## config.mk

```make
export PLATFORM = asap7
export DESIGN_NAME = pipelined_carry_chain_adder
export DESIGN_NICKNAME = d
export VERILOG_FILES = /design/src/rtl/pipelined_carry_chain_adder.sv
export SDC_FILE = /design/constraint.sdc
export NUM_CORES = 1
export LEC_CHECK = 0
export ABC_AREA = 1
export BUFFER_PORTS_ARGS = -buffer_cell BUFx2_ASAP7_75t_R
export CAP_MARGIN = 20
export CORE_ASPECT_RATIO = 1.25
export CORE_MARGIN = 2.5
export CORE_UTILIZATION = 51
export CORNER = TC
export CTS_BUF_LIST = BUFx2_ASAP7_75t_R BUFx4_ASAP7_75t_R BUFx8_ASAP7_75t_R
export CTS_CLUSTER_SIZE = 28
export DETAILED_ROUTE_END_ITERATION = 10
export PLACE_DENSITY = 0.73
export SETUP_SLACK_MARGIN = 30.0
export SLEW_MARGIN = 20
export SYNTH_ARGS = -nofsm -noshare
export SYNTH_HDL_FRONTEND = slang
export SYNTH_SLANG_ARGS = --single-unit
```

## constraint.sdc

```tcl
# times in ps, capacitances in fF
create_clock -name clk -period 580 [get_ports clk]
set_clock_uncertainty 10 [all_clocks]
set_input_delay 145 -clock clk [delete_from_list [all_inputs] [get_ports clk]]
set_output_delay 145 -clock clk [all_outputs]
set_load 2 [all_outputs]
```

## src/rtl/pipelined_carry_chain_adder.sv

```systemverilog
// Pipelined carry-mux/XOR chain adder: resolves prop/gen into a product slice, SEG bits per stage.
// Optional carry-out port enabled by defining CLA_COUT_EN.
module pipelined_carry_chain_adder #(
    parameter int LSB   = 14,
    parameter int WIDTH = 50,
    parameter int SEG   = 16
) (
    input  logic             clk,
    input  logic             rst,
    input  logic             in_valid,
    output logic             in_ready,
    input  logic [WIDTH-1:0] prop,
    input  logic [WIDTH-1:0] gen,
    input  logic             cin,
    output logic             out_valid,
    input  logic             out_ready,
    output logic [WIDTH-1:0] product
`ifdef CLA_COUT_EN
    ,
    output logic             cout
`endif
);

    localparam int NSTG = (WIDTH + SEG - 1) / SEG;
    localparam int PW   = NSTG * SEG;

    if ((SEG % 4) != 0 || SEG < 4 || SEG > WIDTH || LSB < 0) begin : g_bad_cfg
        $error("pipelined_carry_chain_adder: illegal LSB/WIDTH/SEG combination");
    end

    // Number of live bits in segment k; only the last segment can be partial.
    function automatic int seg_bits(input int k);
        return (WIDTH - k * SEG > SEG) ? SEG : WIDTH - k * SEG;
    endfunction

    // Returns {carry_out, sum} of one segment; bits at or above nb are left 0 and do not touch the carry.
    function automatic logic [SEG:0] resolve_seg(input logic [SEG-1:0] p,
                                                 input logic [SEG-1:0] g,
                                                 input logic           c_in,
                                                 input int             nb);
        logic           c;
        logic [SEG-1:0] s;
        c = c_in;
        s = '0;
        for (int i = 0; i < SEG; i++) begin
            if (i < nb) begin
                s[i] = p[i] ^ c;
                c    = p[i] ? c : g[i];
            end
        end
        return {c, s};
    endfunction

    logic          r_vld_p  [NSTG];
    logic          r_cy_p   [NSTG];
    logic [PW-1:0] r_sum_p  [NSTG];
    logic [PW-1:0] r_prop_p [NSTG];
    logic [PW-1:0] r_gen_p  [NSTG];

    logic          w_vin [NSTG];
    logic          w_cin [NSTG];
    logic [PW-1:0] w_pin [NSTG];
    logic [PW-1:0] w_gin [NSTG];
    logic [PW-1:0] w_sin [NSTG];
    logic [PW-1:0] w_snx [NSTG];
    logic [SEG:0]  w_res [NSTG];
    logic          w_stall;

    assign w_stall   = r_vld_p[NSTG-1] && !out_ready;
    assign in_ready  = !w_stall;
    assign out_valid = r_vld_p[NSTG-1];
    assign product   = r_sum_p[NSTG-1][WIDTH-1:0];
`ifdef CLA_COUT_EN
    assign cout      = r_cy_p[NSTG-1];
`endif

    // Stage k consumes the stage k-1 registers (stage 0 the ports) and resolves segment k.
    always_comb begin
        w_vin[0] = in_valid;
        w_cin[0] = cin;
        w_pin[0] = '0;
        w_pin[0][WIDTH-1:0] = prop;
        w_gin[0] = '0;
        w_gin[0][WIDTH-1:0] = gen;
        w_sin[0] = '0;
        for (int k = 1; k < NSTG; k++) begin
            w_vin[k] = r_vld_p[k-1];
            w_cin[k] = r_cy_p[k-1];
            w_pin[k] = r_prop_p[k-1];
            w_gin[k] = r_gen_p[k-1];
            w_sin[k] = r_sum_p[k-1];
        end
        for (int k = 0; k < NSTG; k++) begin
            w_res[k] = resolve_seg(w_pin[k][k*SEG +: SEG], w_gin[k][k*SEG +: SEG],
                                   w_cin[k], seg_bits(k));
            w_snx[k] = w_sin[k];
            w_snx[k][k*SEG +: SEG] = w_res[k][SEG-1:0];
        end
    end

    // Stage registers: the whole pipe advances together or holds together.
    always_ff @(posedge clk) begin
        if (rst) begin
            for (int k = 0; k < NSTG; k++) begin
                r_vld_p[k] <= 1'b0;
                r_cy_p[k]  <= 1'b0;
                r_sum_p[k] <= '0;
            end
        end else if (!w_stall) begin
            for (int k = 0; k < NSTG; k++) begin
                r_vld_p[k] <= w_vin[k];
                r_cy_p[k]  <= w_res[k][SEG];
                r_sum_p[k] <= w_snx[k];
            end
        end
    end

    always_ff @(posedge clk) begin
        if (!w_stall) begin
            for (int k = 0; k < NSTG; k++) begin
                r_prop_p[k] <= w_pin[k];
                r_gen_p[k]  <= w_gin[k];
            end
        end
    end

endmodule
```

==> flow_results.org, run 1 <==
** Timing
- Setup violations remaining at the end of the flow were counted as 0.
- Max-Slew Margin vs Limit :: 0.507
- Maximum achievable frequency :: 2240 MHz
- Pin slew with the least headroom to its limit :: 158 ps
- The worst path in the final design needs a cycle of 446 ps, including I/O delays and setup.
- For the final routed database, the setup TNS stands at 0 ps.
- Hold timing on the final database bottoms out at a slack of 39.6 ps.
- Setup repair after global routing left no endpoint under its margin.
- Fin crit share :: 0.769
- The number of slew-limit violations in the final report came to 0.
- The number of hold violations in the final report is 0.

** Clocking
- Clock tree synthesis selected as its root buffer the cell BUFx4.
- The number of hold buffers added after CTS was 0.
- Post-cts sizing count :: 0
- Clock transition time at the flip-flop clock pins of the worst setup and hold paths :: 16 ps
- Clock tree from TritonCTS :: done
- Number of clock sinks seen by CTS :: 258
- The clock passes through at most 3 buffers.
- CTS Buf Count :: 29
- Clock latency on the worst-skew pair, taken at its later pin, is 100 ps.
- Once the clock tree was built, the setup fixing pass inserted 0 buffers.
- CTS built an H-tree with a depth of 1.

** Synth
- Yosys synthesis warning count :: 1
- The synthesized netlist occupies a cell area of 155 µm².
- Gate Count Post-Synth :: 1,120
- Counting every net in the synthesized netlist gives 1,225.
- Number of synthesized register bits :: 258
- Count of different cell masters after synthesis :: 19
- Sequential area share after synthesis :: 0.485
- Per-instance average area after synthesis :: 0.139 µm²

** Floorplanning
- Total die area :: 505 µm²
- Horizontal extent of the die :: 20.6 µm
- Std-Cell Core Area :: 298 µm²
- Starting utilization of the core area :: 0.521
- # rows :: 71
- Vertical extent of the die :: 24.5 µm
- Top-level port count :: 157

** GRT
- Entering global routing, the biggest net connects 109 pins.
- Global route hottest layer :: M2
- Number of global-route vias before repair :: 8,085
- In the global route stage, M2 resource usage came out at 0.143.
- GR M4 Demand/Resource :: 0.0285
- Overall Global Routing Usage :: 0.0618
- Overflow left after global routing :: 0
- First-pass GRT wire length :: 4150 µm
- M3 usage in global routing :: 0.105

** Final layout
- Antenna fix cells :: 0
- Of the cells placed in the final design, the portion with a size suffix greater than 1 is 0.252.
- Number of nets in the layout :: 1,316
- Util after Layout :: 0.575
- Area growth syn-to-layout :: 10.4%

** Setup path
- The setup path with the least slack is of type reg2out.
- In this run the critical register-to-register path is launched from r_prop_p[0][16].
- The worst setup path is launched from a flop.
- STA classifies the critical path endpoint as an output port.
- The worst register-to-register path has a setup slack of 148 ps.
- The number of cells on the worst reg-to-reg path is 17.
- In this run the critical register-to-register path is captured at r_sum_p[0][94].
- Data required time at the worst endpoint :: 425 ps
- Data arrives at the worst endpoint at 291 ps.
- Maximum fanout along the worst path :: 36

** Min path
- Hold wc startpoint :: r_sum_p[0][72]
- The path class of the tightest hold or removal check is reg2reg.
- Counting instances, the worst hold path has a depth of 1.
- Hold endpoint :: r_sum_p[0][136]

** Power
- Power spread over the standard cell area amounts to 6560 nW/µm².
- Power Internal :: 855 µW
- Clock network fraction of design power :: 0.342
- Leakage power :: 135 nW
- Of the total power, the share spent switching nets is 0.239.
- Worst IR drop on VDD :: 2.22 mV
- Switching power summed over all nets :: 269 µW
- Combinational share of power :: 0.132
- Register share of total power :: 0.526

** Detailed routing
- The count of nets left with antenna violations once routing finished came out at 0.
- The first detailed-routing pass ran for 2 iterations.
- Routed wire length per instance :: 1.93 µm
- Summing over every cut layer, the via total after detailed routing is 8,797.
- Total wire length after detailed routing :: 2640 µm
- Number of DRC violations after detailed-routing iteration 0 :: 287
- After detailed routing, the number of remaining DRC violations is 0.
- Via/cell ratio :: 6.43

** Outcome
- The flow ran to the end, and the final reports show no timing, DRC or antenna violations.

** Placement
- GPL Wtd Cong :: 0.519
- Buffers on Ports :: 155
- Post-DP HPWL :: 1940 µm

** Run
- Max-cap violations in this run came to 0.
[per-stage QoR]
stage	instances	worst slack [ps]	power, mW	area, µm²
final	1369	134	1.12	171
after CTS	1367	131	1.13	171
after global routing	1369	115	1.16	171
after floorplan	1120	110	0.728	155
after detailed placement	1320	57.1	0.756	164
after global placement	1320	62.6	0.754	164
[power groups by stage]
stage / registers (mW) / logic, mW / clock network (mW)
5_1_grt: 0.593 / 0.157 / 0.408
3_3_place_gp: 0.607 / 0.147 / 0
3_5_place_dp: 0.608 / 0.148 / 0
4_1_cts: 0.592 / 0.148 / 0.391
2_1_floorplan: 0.605 / 0.123 / 0
6_report: 0.592 / 0.148 / 0.385
[flip-flops by register name, summed over array words and instances (netlist names)]
register and count:
r_cy_p 3, r_vld_p 4, r_prop_p 54, r_gen_p 51, r_sum_p 146
[worst max path at each step]
stage               cells after the start     startpoint        endpoint
finish                                  3  r_vld_p[0][3]        in_ready
global route                            3  r_vld_p[0][3]        in_ready
CTS                                     3  r_vld_p[0][3]        in_ready
detailed placement                     19        prop[0]  r_sum_p[0][15]
global placement                       19        prop[0]  r_sum_p[0][15]
floorplan                              18        prop[0]  r_sum_p[0][15]
[Yosys cell counts, drive strengths merged]
| cell type | instances | area [µm²] |
|---|---|---|
| AO22 | 100 | 13.1 |
| NOR2 | 125 | 10.9 |
| OR2 | 1 | 0.0875 |
| INV | 172 | 7.54 |
| NAND2 | 13 | 1.25 |
| OAI21 | 30 | 3.50 |
| XOR2 | 46 | 7.41 |
| OAI22 | 45 | 6.56 |
| AO32 | 1 | 0.117 |
| AND2 | 45 | 3.94 |
| AOI21 | 72 | 8.40 |
| BUF | 105 | 7.73 |
| DFFHQN | 258 | 75.2 |
| AO21 | 107 | 9.36 |
[cells by family (layout without fill, tap and decap cells)]
family                    Yosys count  count (layout)  share of synthesized area
buffers and inverters             277             384                     0.0984
DFF                               258             258                      0.485
and+or+nand+nor                   184             184                      0.104
AOI/OAI and AO/OA                 355             355                      0.265
xor gates and xnor gates           46              46                     0.0477
[final cells by class]
type	instances	area, µm²
Sequential cell	258	75.2
Fill cell	1505	127
Inverter	172	7.63
Multi-Input combinational cell	585	64.7
Clock buffer	45	6.63
Clock inverter	2	0.117
Tap cell	142	4.14
Timing Repair Buffer	165	12.9
[placed cells by master, fill, tap and decap left out, types with 30 or more instances in the layout]
cell type and count:
BUFx8 32, OAI22x1 45, AND2x2 45, BUFx2 165
AO22x1 99, NOR2x1 125, AO21x1 107, INVx1 168
AOI21x1 72, OAI21x1 30, DFFHQNx1 258, XOR2x2 44
[worst max-delay path, cell delays in order, from the launching register on]
cell and delay, ps:
DFFHQNx1 63, NOR2x1 35, INVx4 47, BUFx2 38
[per-layer routing]
layer	part of all wire	up-vias	routed length (µm)
M6	0	0	0
M7	0	-	0
M2	0.43	4571	1130
M5	0.072	0	190
M3	0.40	338	1050
M1	-	3777	-
M4	0.10	111	273
Power figures use the tool's default switching activity.
==> run 2: changes to the inputs <==
Settings changed: ABC_AREA 1 to 0.
Clock period 580 ps to 430 ps, I/O delays scaled along.
==> run 2 against run 1 <==
  * Clock power up 37%
  * Combinational power up 60%
  * Setup slack worse by 84 ps
  * Synthesized area up 5.3%
  * Power up 41%
  * Die area up 4.1%
  * Cell area up 4.0%
  * Global-route usage up 0.46 points
  * Critical path depth unchanged
  * Utilization down 0.69 points
  * Largest cell class unchanged
  * Largest power group unchanged
==> flow_results.org, run 2 <==
** Outcome
- The run finished with clean final reports.

** Synth
- Library cell with the largest summed area after synthesis :: DFFHQNx1
- The post-synthesis instance total is 1,241 (+11%).
- Among all cell types in the netlist, the one instantiated most often is DFFHQNx1.
- The async set-or-reset flop fraction in the synthesized netlist is 0 (unchanged).
- Count of different cell masters after synthesis :: 29 (+10)
- The total of warnings raised by yosys came to 1 (unchanged).
- Summed instance area of the synthesized netlist :: 163 µm² (+5.3%)
- By count the netlist is led by DFFHQNx1, INVx1, NAND2x1, BUFx2, OA211x2.
- The total of flip-flops plus latches after synthesis came to 258 (unchanged).
- The net count of the mapped netlist is 1,346 (+9.9%).
- Synth top area share :: 0.460 (-0.0243)
- Sequential area share after synthesis :: 0.460 (-0.0243)
- For this run, the leading register cell type out of synthesis is DFFHQNx1.
- The average footprint of a synthesized cell came to 0.132 µm² (-5.0%).
- Area contributors post-synth :: DFFHQNx1, OA211x2, NAND2x1

** Setup path
- The worst setup path is launched from a flop.
- Data required time at the worst endpoint :: 313 ps (-112 ps)
- Sequence of cells on the critical path :: NOR2x1 > INVx4 > BUFx2
- Cell depth of the worst setup path :: 3 (unchanged)
- Arrival time at the worst endpoint :: 263 ps (-28 ps)
- The worst setup path is of the reg2out kind.
- Maximum fanout along the worst path :: 10 (-72%)
- Category of the worst setup path capture point :: output port
- CP max-delay cell :: DFFHQNx1
- The endpoint identified for the worst register-to-register timing path is r_cy_p[0][2].
- Crit path buffers/inverters :: 2 (unchanged)
- In this run the critical register-to-register path is launched from r_prop_p[1][33].
- R2R cell count :: 9 (-8)
- The minimum setup slack among reg-to-reg paths came to 69 ps (-79 ps).
- The delay contributed by the slowest stage of the critical path is 70 ps (+8 ps).
- Grouping stages by cell kind, the critical path spends the most delay in flip-flops.

** GRT
- The global-route wire length before repair came to 4620 µm (+11%).
- The largest net degree at the start of global routing is 119 (+9.2%).
- Global route hottest layer :: M2
- The M3 capacity usage during global routing is 0.115 (+0.0102).
- Overflow left after global routing :: 0 (unchanged)
- The M4 routing resource usage after global routing came to 0.0340 (+0.00552).
- Global Route M2 Usage :: 0.155 (+0.0125)
- Number of global-route vias before repair :: 9,039 (+12%)
- Overall Global Routing Usage :: 0.0664 (+0.00462)

** Timing
- Least setup slack across all paths after layout :: 49.4 ps (-84.3 ps)
- The number of hold violations in the final report came to 0 (unchanged).
- Counting I/O delays and the setup requirement, the final critical path takes 381 ps.
- Max-Slew Margin vs Limit :: 0.294 (-0.214)
- The number of slew-limit violations in the final report came to 0 (unchanged).
- The actual slew at the worst max-slew pin came to 226 ps (+68.4 ps).
- Dividing the final minimum period by the clock period gives 0.885.
- Maximum achievable frequency :: 2630 MHz
- Final setup violating endpoints :: 0 (unchanged)
- The setup TNS is 0 ps (unchanged).
- Setup repair after global routing left no endpoint under its margin.

** Clocking
- Number of levels the H-tree was split into :: 1 (unchanged)
- The clock network latency to the later pin of the worst-skew pair came to 100 ps (about the same).
- The number of buffers created by CTS was 29 (unchanged).
- Clock transition time at the flip-flop clock pins of the worst setup and hold paths :: 17 ps (about the same)
- Clock tree root driver cell :: BUFx4
- Post-cts sizing count :: 0 (unchanged)
- Hold buffers post-CTS :: 0 (unchanged)
- The count of clock tree sinks was 258 (unchanged).
- Clock tree from TritonCTS :: done
- Number of post-CTS setup repair buffers :: 0 (unchanged)
- Buffer levels on the longest clock path :: 3 (unchanged)

** Detailed routing
- The number of DRC violations after detailed-routing iteration 0 came to 341 (+19%).
- Vias :: 9,939 (+13%)
- The detailed-router iteration count before antenna repair is 4 (+2).
- The number of DRC violations after detailed routing was 0 (unchanged).
- The total wirelength of the detailed-routed design is 2970 µm (+12%).
- Routed wire length per instance :: 2.01 µm (+4.2%)
- Via/cell ratio :: 6.73 (+4.7%)
- The antenna violation net count after detailed routing came to 0 (unchanged).

** Final layout
- The largest registers in the layout are r_sum_p x146, r_prop_p x54, r_gen_p x51.
- The diode insertion count for antenna repair is 0 (unchanged).
- In the layout the commonest cells are DFFHQNx1, BUFx2, INVx1.
- From synthesis to final layout, the design area changed by 9.09%.
- Largest register by flop count :: r_sum_p
- The flip-flop count of the largest register, all copies and words added is 146 (unchanged).
- The count of nets after finishing came to 1,418 (+7.8%).
- The proportion of layout cells with a drive suffix above 1 was 0.370 (+0.119).
- The library cell used most frequently in the layout, excluding fill and tap cells, is DFFHQNx1.

** Floorplanning
- Std-Cell Core Area :: 314 µm² (+5.3%)
- The total die area is 525 µm² (+4.1%).
- The height of the chip came to 25.0 µm (+2.1%).
- Top-level port count :: 157 (unchanged)
- The floorplan row count came to 73 (+2.8%).
- Horizontal extent of the die :: 21.0 µm (+2.0%)
- Starting utilization of the core area :: 0.520 (about the same)

** Placement
- Post-DP HPWL :: 2190 µm (+13%)
- Worst setup timing slack at the placement stage :: 34.1 ps (-23.1 ps)
- The number of buffer cells added on primary ports was 155 (unchanged).
- The final weighted congestion in routability-driven placement is 0.531 (+2.2%).

** Power
- The leakage component of the power came to 153 nW (+14%).
- Power Dens Cells :: 8900 nW/µm² (+36%)
- The maximum resistive drop on vdd is 3.28 mV (+48%).

** Min path
- The number of instances on the worst hold path was 2 (+1).
- In this run the worst hold path is classified as in2reg.
- Hold wc startpoint :: gen[31]
- The worst hold path terminates at r_gen_p[0][31].

** Run
- The max-capacitance violation count is 0 (unchanged).
[run 2: cell count changes after synthesis, moves of 43 or more]
cell,before,now
OA21x2,0,43
NOR2x1,125,62
NAND2x1,11,140
AO22x1,99,13
OA211x2,0,112
[run 2: metrics by stage]
stage	area, µm²	power, mW	hold WS [ps]	utilization	cells
2_1_floorplan	163	1.04	40.7	-	1241
3_3_place_gp	171	1.08	41.8	0.546	1428
3_5_place_dp	171	1.08	42.4	0.546	1428
4_1_cts	178	1.60	13.5	0.568	1477
5_1_grt	178	1.63	8.66	0.568	1477
6_report	178	1.59	17.9	0.568	1477
[run 2: layer usage]
layer / wire, µm / vias to the layer above
M1: - / 4176
M2: 1250 / 5236
M3: 1230 / 404
M4: 338 / 123
M5: 158 / 0
M6: 0 / 0
M7: 0 / -
[run 2: worst max path at each step]
stage	startpoint	to
after CTS	r_vld_p[0][3]	in_ready
after global placement	prop[3]	r_sum_p[0][13]
after detailed placement	prop[3]	r_sum_p[0][13]
after global routing	r_vld_p[0][3]	in_ready
final	r_vld_p[0][3]	in_ready
after floorplan	out_ready	in_ready
[run 2: area by class of cell]
type	count	area [µm²]
flip-flops and latches	258	75.2
clock inverters	1	0.0583
well taps	146	4.26
fillers	1637	136
repair buffers	163	12.5
multi-input cells	710	72.7
clock buffers	48	6.85
inverters	151	6.66
[run 2: report_power, final]
| part | internal (mW) | total, mW | switching (mW) |
|---|---|---|---|
| Sequential | 0.781 | 0.823 | 0.0427 |
| Combinational | 0.134 | 0.237 | 0.103 |
| Clock | 0.292 | 0.527 | 0.235 |
| Total | 1.21 | 1.59 | 0.381 |
[run 2: cell families (layout without fill, tap and decap cells)]
kind of cell	Yosys count	count (layout)	share of synthesized area
flip-flops	258	258	0.460
buffers and inverters	273	363	0.0949
AO/OA/AOI/OAI	347	347	0.232
XOR/XNOR	35	35	0.0344
AND/OR/NAND/NOR	328	328	0.179
==> run 3: changes to the inputs <==
Settings changed: BUFFER_PORTS_ARGS -buffer_cell BUFx2_ASAP7_75t_R to unset, CTS_CLUSTER_SIZE 28 to 8, DONT_BUFFER_PORTS set to 1, PLACE_DENSITY 0.73 to 0.69.
==> run 3 against run 2 <==
  * Final cell count down 8.3%
  * Fmax up 2.9%
  * Global-route usage about the same
  * Register-to-register slack about the same
  * Non-clock buffer count down 116
  * First-iteration DRC count down 27%
  * Combinational power down 10%
  * Critical path type unchanged
  * Critical endpoint unchanged
==> flow_results.org, run 3 (synthesis gave the netlist of run 2 again) <==
** Setup path
- CP max-delay cell :: DFFHQNx1
- The critical path goes through NOR2x1 > INVx4.
- The worst setup path is launched from a flop.
- The critical path buffer and inverter count is 1 (-1).
- The minimum setup slack among reg-to-reg paths was 70 ps (about the same).
- The critical path depth was 2 (-1).
- Startpoint of the worst setup timing path :: r_vld_p[0][3]
- The arrival time of the worst setup path was 252 ps (-11 ps).
- Data required time at the worst endpoint :: 313 ps (about the same)
- Largest stage delay, worst path :: 69 ps (about the same)
- The worst register-to-register path ends at r_cy_p[0][2].
- The logic depth of the worst register-to-register path is 9 (unchanged).
- Category of the worst setup path capture point :: output port
- The critical path is of the reg2out type.
- Family of cells with the greatest summed delay on the critical path :: flip-flops
- In this run the critical register-to-register path is launched from r_prop_p[1][33].
- Maximum fanout along the worst path :: 27 (+17)

** GRT
- The aggregate global-route resource usage was 0.0667 (+0.000282).
- The largest net degree at the start of global routing is 135 (+13%).
- The global-route wire length before repair is 4550 µm (-1.6%).
- The number of global-route vias before repair is 8,429 (-6.7%).
- The remaining global-route overflow is 0 (unchanged).

** Outcome
- Outcome :: finished clean

** Final layout
- Top flop regs :: r_sum_p x146, r_prop_p x54, r_gen_p x51
- Fill cell total of the finished layout :: 1,584 (-3.2%)
- Antenna fix cells :: 0 (unchanged)
- Largest register by flop count :: r_sum_p
- Area growth syn-to-layout :: 3.75%
- Area used by sequential logic in the layout :: 75.2 µm² (unchanged)
- Number of flip-flops under the largest register name :: 146 (unchanged)
- The count of nets after finishing came to 1,311 (-7.5%).
- The area of the multi-input gates came to 72.7 µm² (unchanged).
- Non-Filler Cell Area, Final :: 170 µm² (-4.9%)
- The proportion of layout cells with a drive suffix above 1 came to 0.307 (-0.0635).
- Most used cells in the layout excluding fill and tap cells :: DFFHQNx1, INVx1, NAND2x1
- The library cell used most frequently in the layout, excluding fill and tap cells, is DFFHQNx1.

** Run
- The max-capacitance violation count was 0 (unchanged).

** Detailed routing
- The per-cell via count in the routed design was 7.03 (+4.5%).
- Antenna viol nets, final :: 0 (unchanged)
- Routed wire length per instance :: 2.21 µm (+10%)
- The number of DRC violations after detailed routing was 0 (unchanged).
- The via count of the routed design came to 9,527 (-4.1%).
- The number of DRC violations after detailed-routing iteration 0 was 248 (-27%).
- The detailed-router iteration count before antenna repair is 4 (unchanged).
- The total wirelength of the detailed-routed design came to 3000 µm (+0.94%).

** Placement
- GPL Wtd Cong :: 0.532 (+0.26%)
- Post-Place Cell Area :: 160 µm² (-6.4%)
- The number of buffer cells added on primary ports was 0 (-100%).
- The estimated wirelength of the detail-placed design is 2180 µm (-0.57%).

** Timing
- Number of hold violations in the final report :: 0 (unchanged)
- Maximum achievable frequency :: 2700 MHz (+2.9%)
- The actual slew at the worst max-slew pin was 175 ps (-51.0 ps).
- Setup Total Neg Slack :: 0 ps (unchanged)
- Final max-slew violation count :: 0 (unchanged)
- The final count of negative-setup-slack endpoints came to 0 (unchanged).
- The final worst-path cycle share is 0.860 (-0.0250).
- The minimum clock period is 370 ps (-10.7 ps).
- The worst hold-check slack was 7.05 ps (-10.8 ps).
- Setup repair after global routing left no endpoint under its margin.
- The worst-case headroom to the max-slew limit was 0.453 (+0.159).

** Clocking
- The post-CTS repair timing setup buffer count was 0 (unchanged).
- The count of clock tree sinks was 258 (unchanged).
- The deepest clock path buffer count was 3 (unchanged).
- The clock edge transition at the registers on the reported setup and hold paths was 14 ps (-3 ps).
- The clock network latency to the later pin of the worst-skew pair is 96 ps (-5 ps).
- Hold buffers post-CTS :: 1 (+1)
- Number of levels the H-tree was split into :: 2 (+1)
- The number of gates given a new drive strength after cts is 0 (unchanged).
- The number of buffers created by CTS is 38 (+31%).
- Clock tree from TritonCTS :: done
- Clock tree root driver cell :: BUFx4

** Min path
- Hold Crit Class :: in2reg
- The worst hold path terminates at r_prop_p[0][31].
- The startpoint identified for the worst hold timing path is prop[31].
- Hold Crit Depth :: 1 (-1)

** Floorplanning
- Total die area :: 525 µm² (unchanged)
- Std-Cell Core Area :: 314 µm² (unchanged)
- Vertical extent of the die :: 25.0 µm (unchanged)
- The initial cell density of the core is 0.520 (unchanged).
- Horizontal extent of the die :: 21.0 µm (unchanged)
- Top-level port count :: 157 (unchanged)
- # rows :: 73 (unchanged)

** Power
- The total power density per cell area was 9220 nW/µm² (+3.6%).
- Worst IR drop on VDD :: 3.89 mV (+18%)
- The leakage component of the power was 143 nW (-6.4%).
- Total power after layout :: 1.56 mW (-1.5%)
## run 3: cell count changes in the layout (fill, tap and decap cells not counted)
cell,delta
BUFx2,-133
BUFx3,+6
INVx4,+2
INVx2,-1
BUFx10,-1
INVx3,+2
BUFx4,+2
BUFx8,+1
## run 3: per-layer routing
layer / global-route usage / vias up / wire, µm
M1: - / 3947 / -
M2: 0.161 / 5024 / 1290
M3: 0.107 / 421 / 1170
M4: 0.0375 / 135 / 358
M5: 0.0265 / 0 / 176
M6: 0 / 0 / 0
M7: 0 / - / 0
## run 3: layout make-up
class | instances | area share
Tap cell | 146 | 0.0251
Clock buffer | 39 | 0.0375
Sequential cell | 258 | 0.444
Multi-Input combinational cell | 710 | 0.429
Clock inverter | 4 | 0.00189
Timing Repair Buffer | 47 | 0.0237
Inverter | 151 | 0.0393
## run 3: worst max-delay path by stage
stage / endpoint / slack (ps)
6_report: in_ready / 60
3_3_place_gp: r_sum_p[0][15] / 63
4_1_cts: in_ready / 58
5_1_grt: in_ready / 45
2_1_floorplan: in_ready / 31
3_5_place_dp: r_sum_p[0][13] / 61
## run 3: power by group
group	internal, mW	switching, mW	total, mW
sequential	0.783	0.0430	0.826
clock	0.285	0.239	0.524
combinational	0.118	0.0951	0.213
total	1.19	0.377	1.56
## run 3: stage by stage
step / setup WS [ps] / instances / util
after global placement: 63.2 / 1278 / 0.511
after floorplan: 31.0 / 1241 / -
final: 60.2 / 1355 / 0.540
after detailed placement: 60.7 / 1278 / 0.511
after global routing: 44.7 / 1355 / 0.540
after CTS: 58.5 / 1322 / 0.532
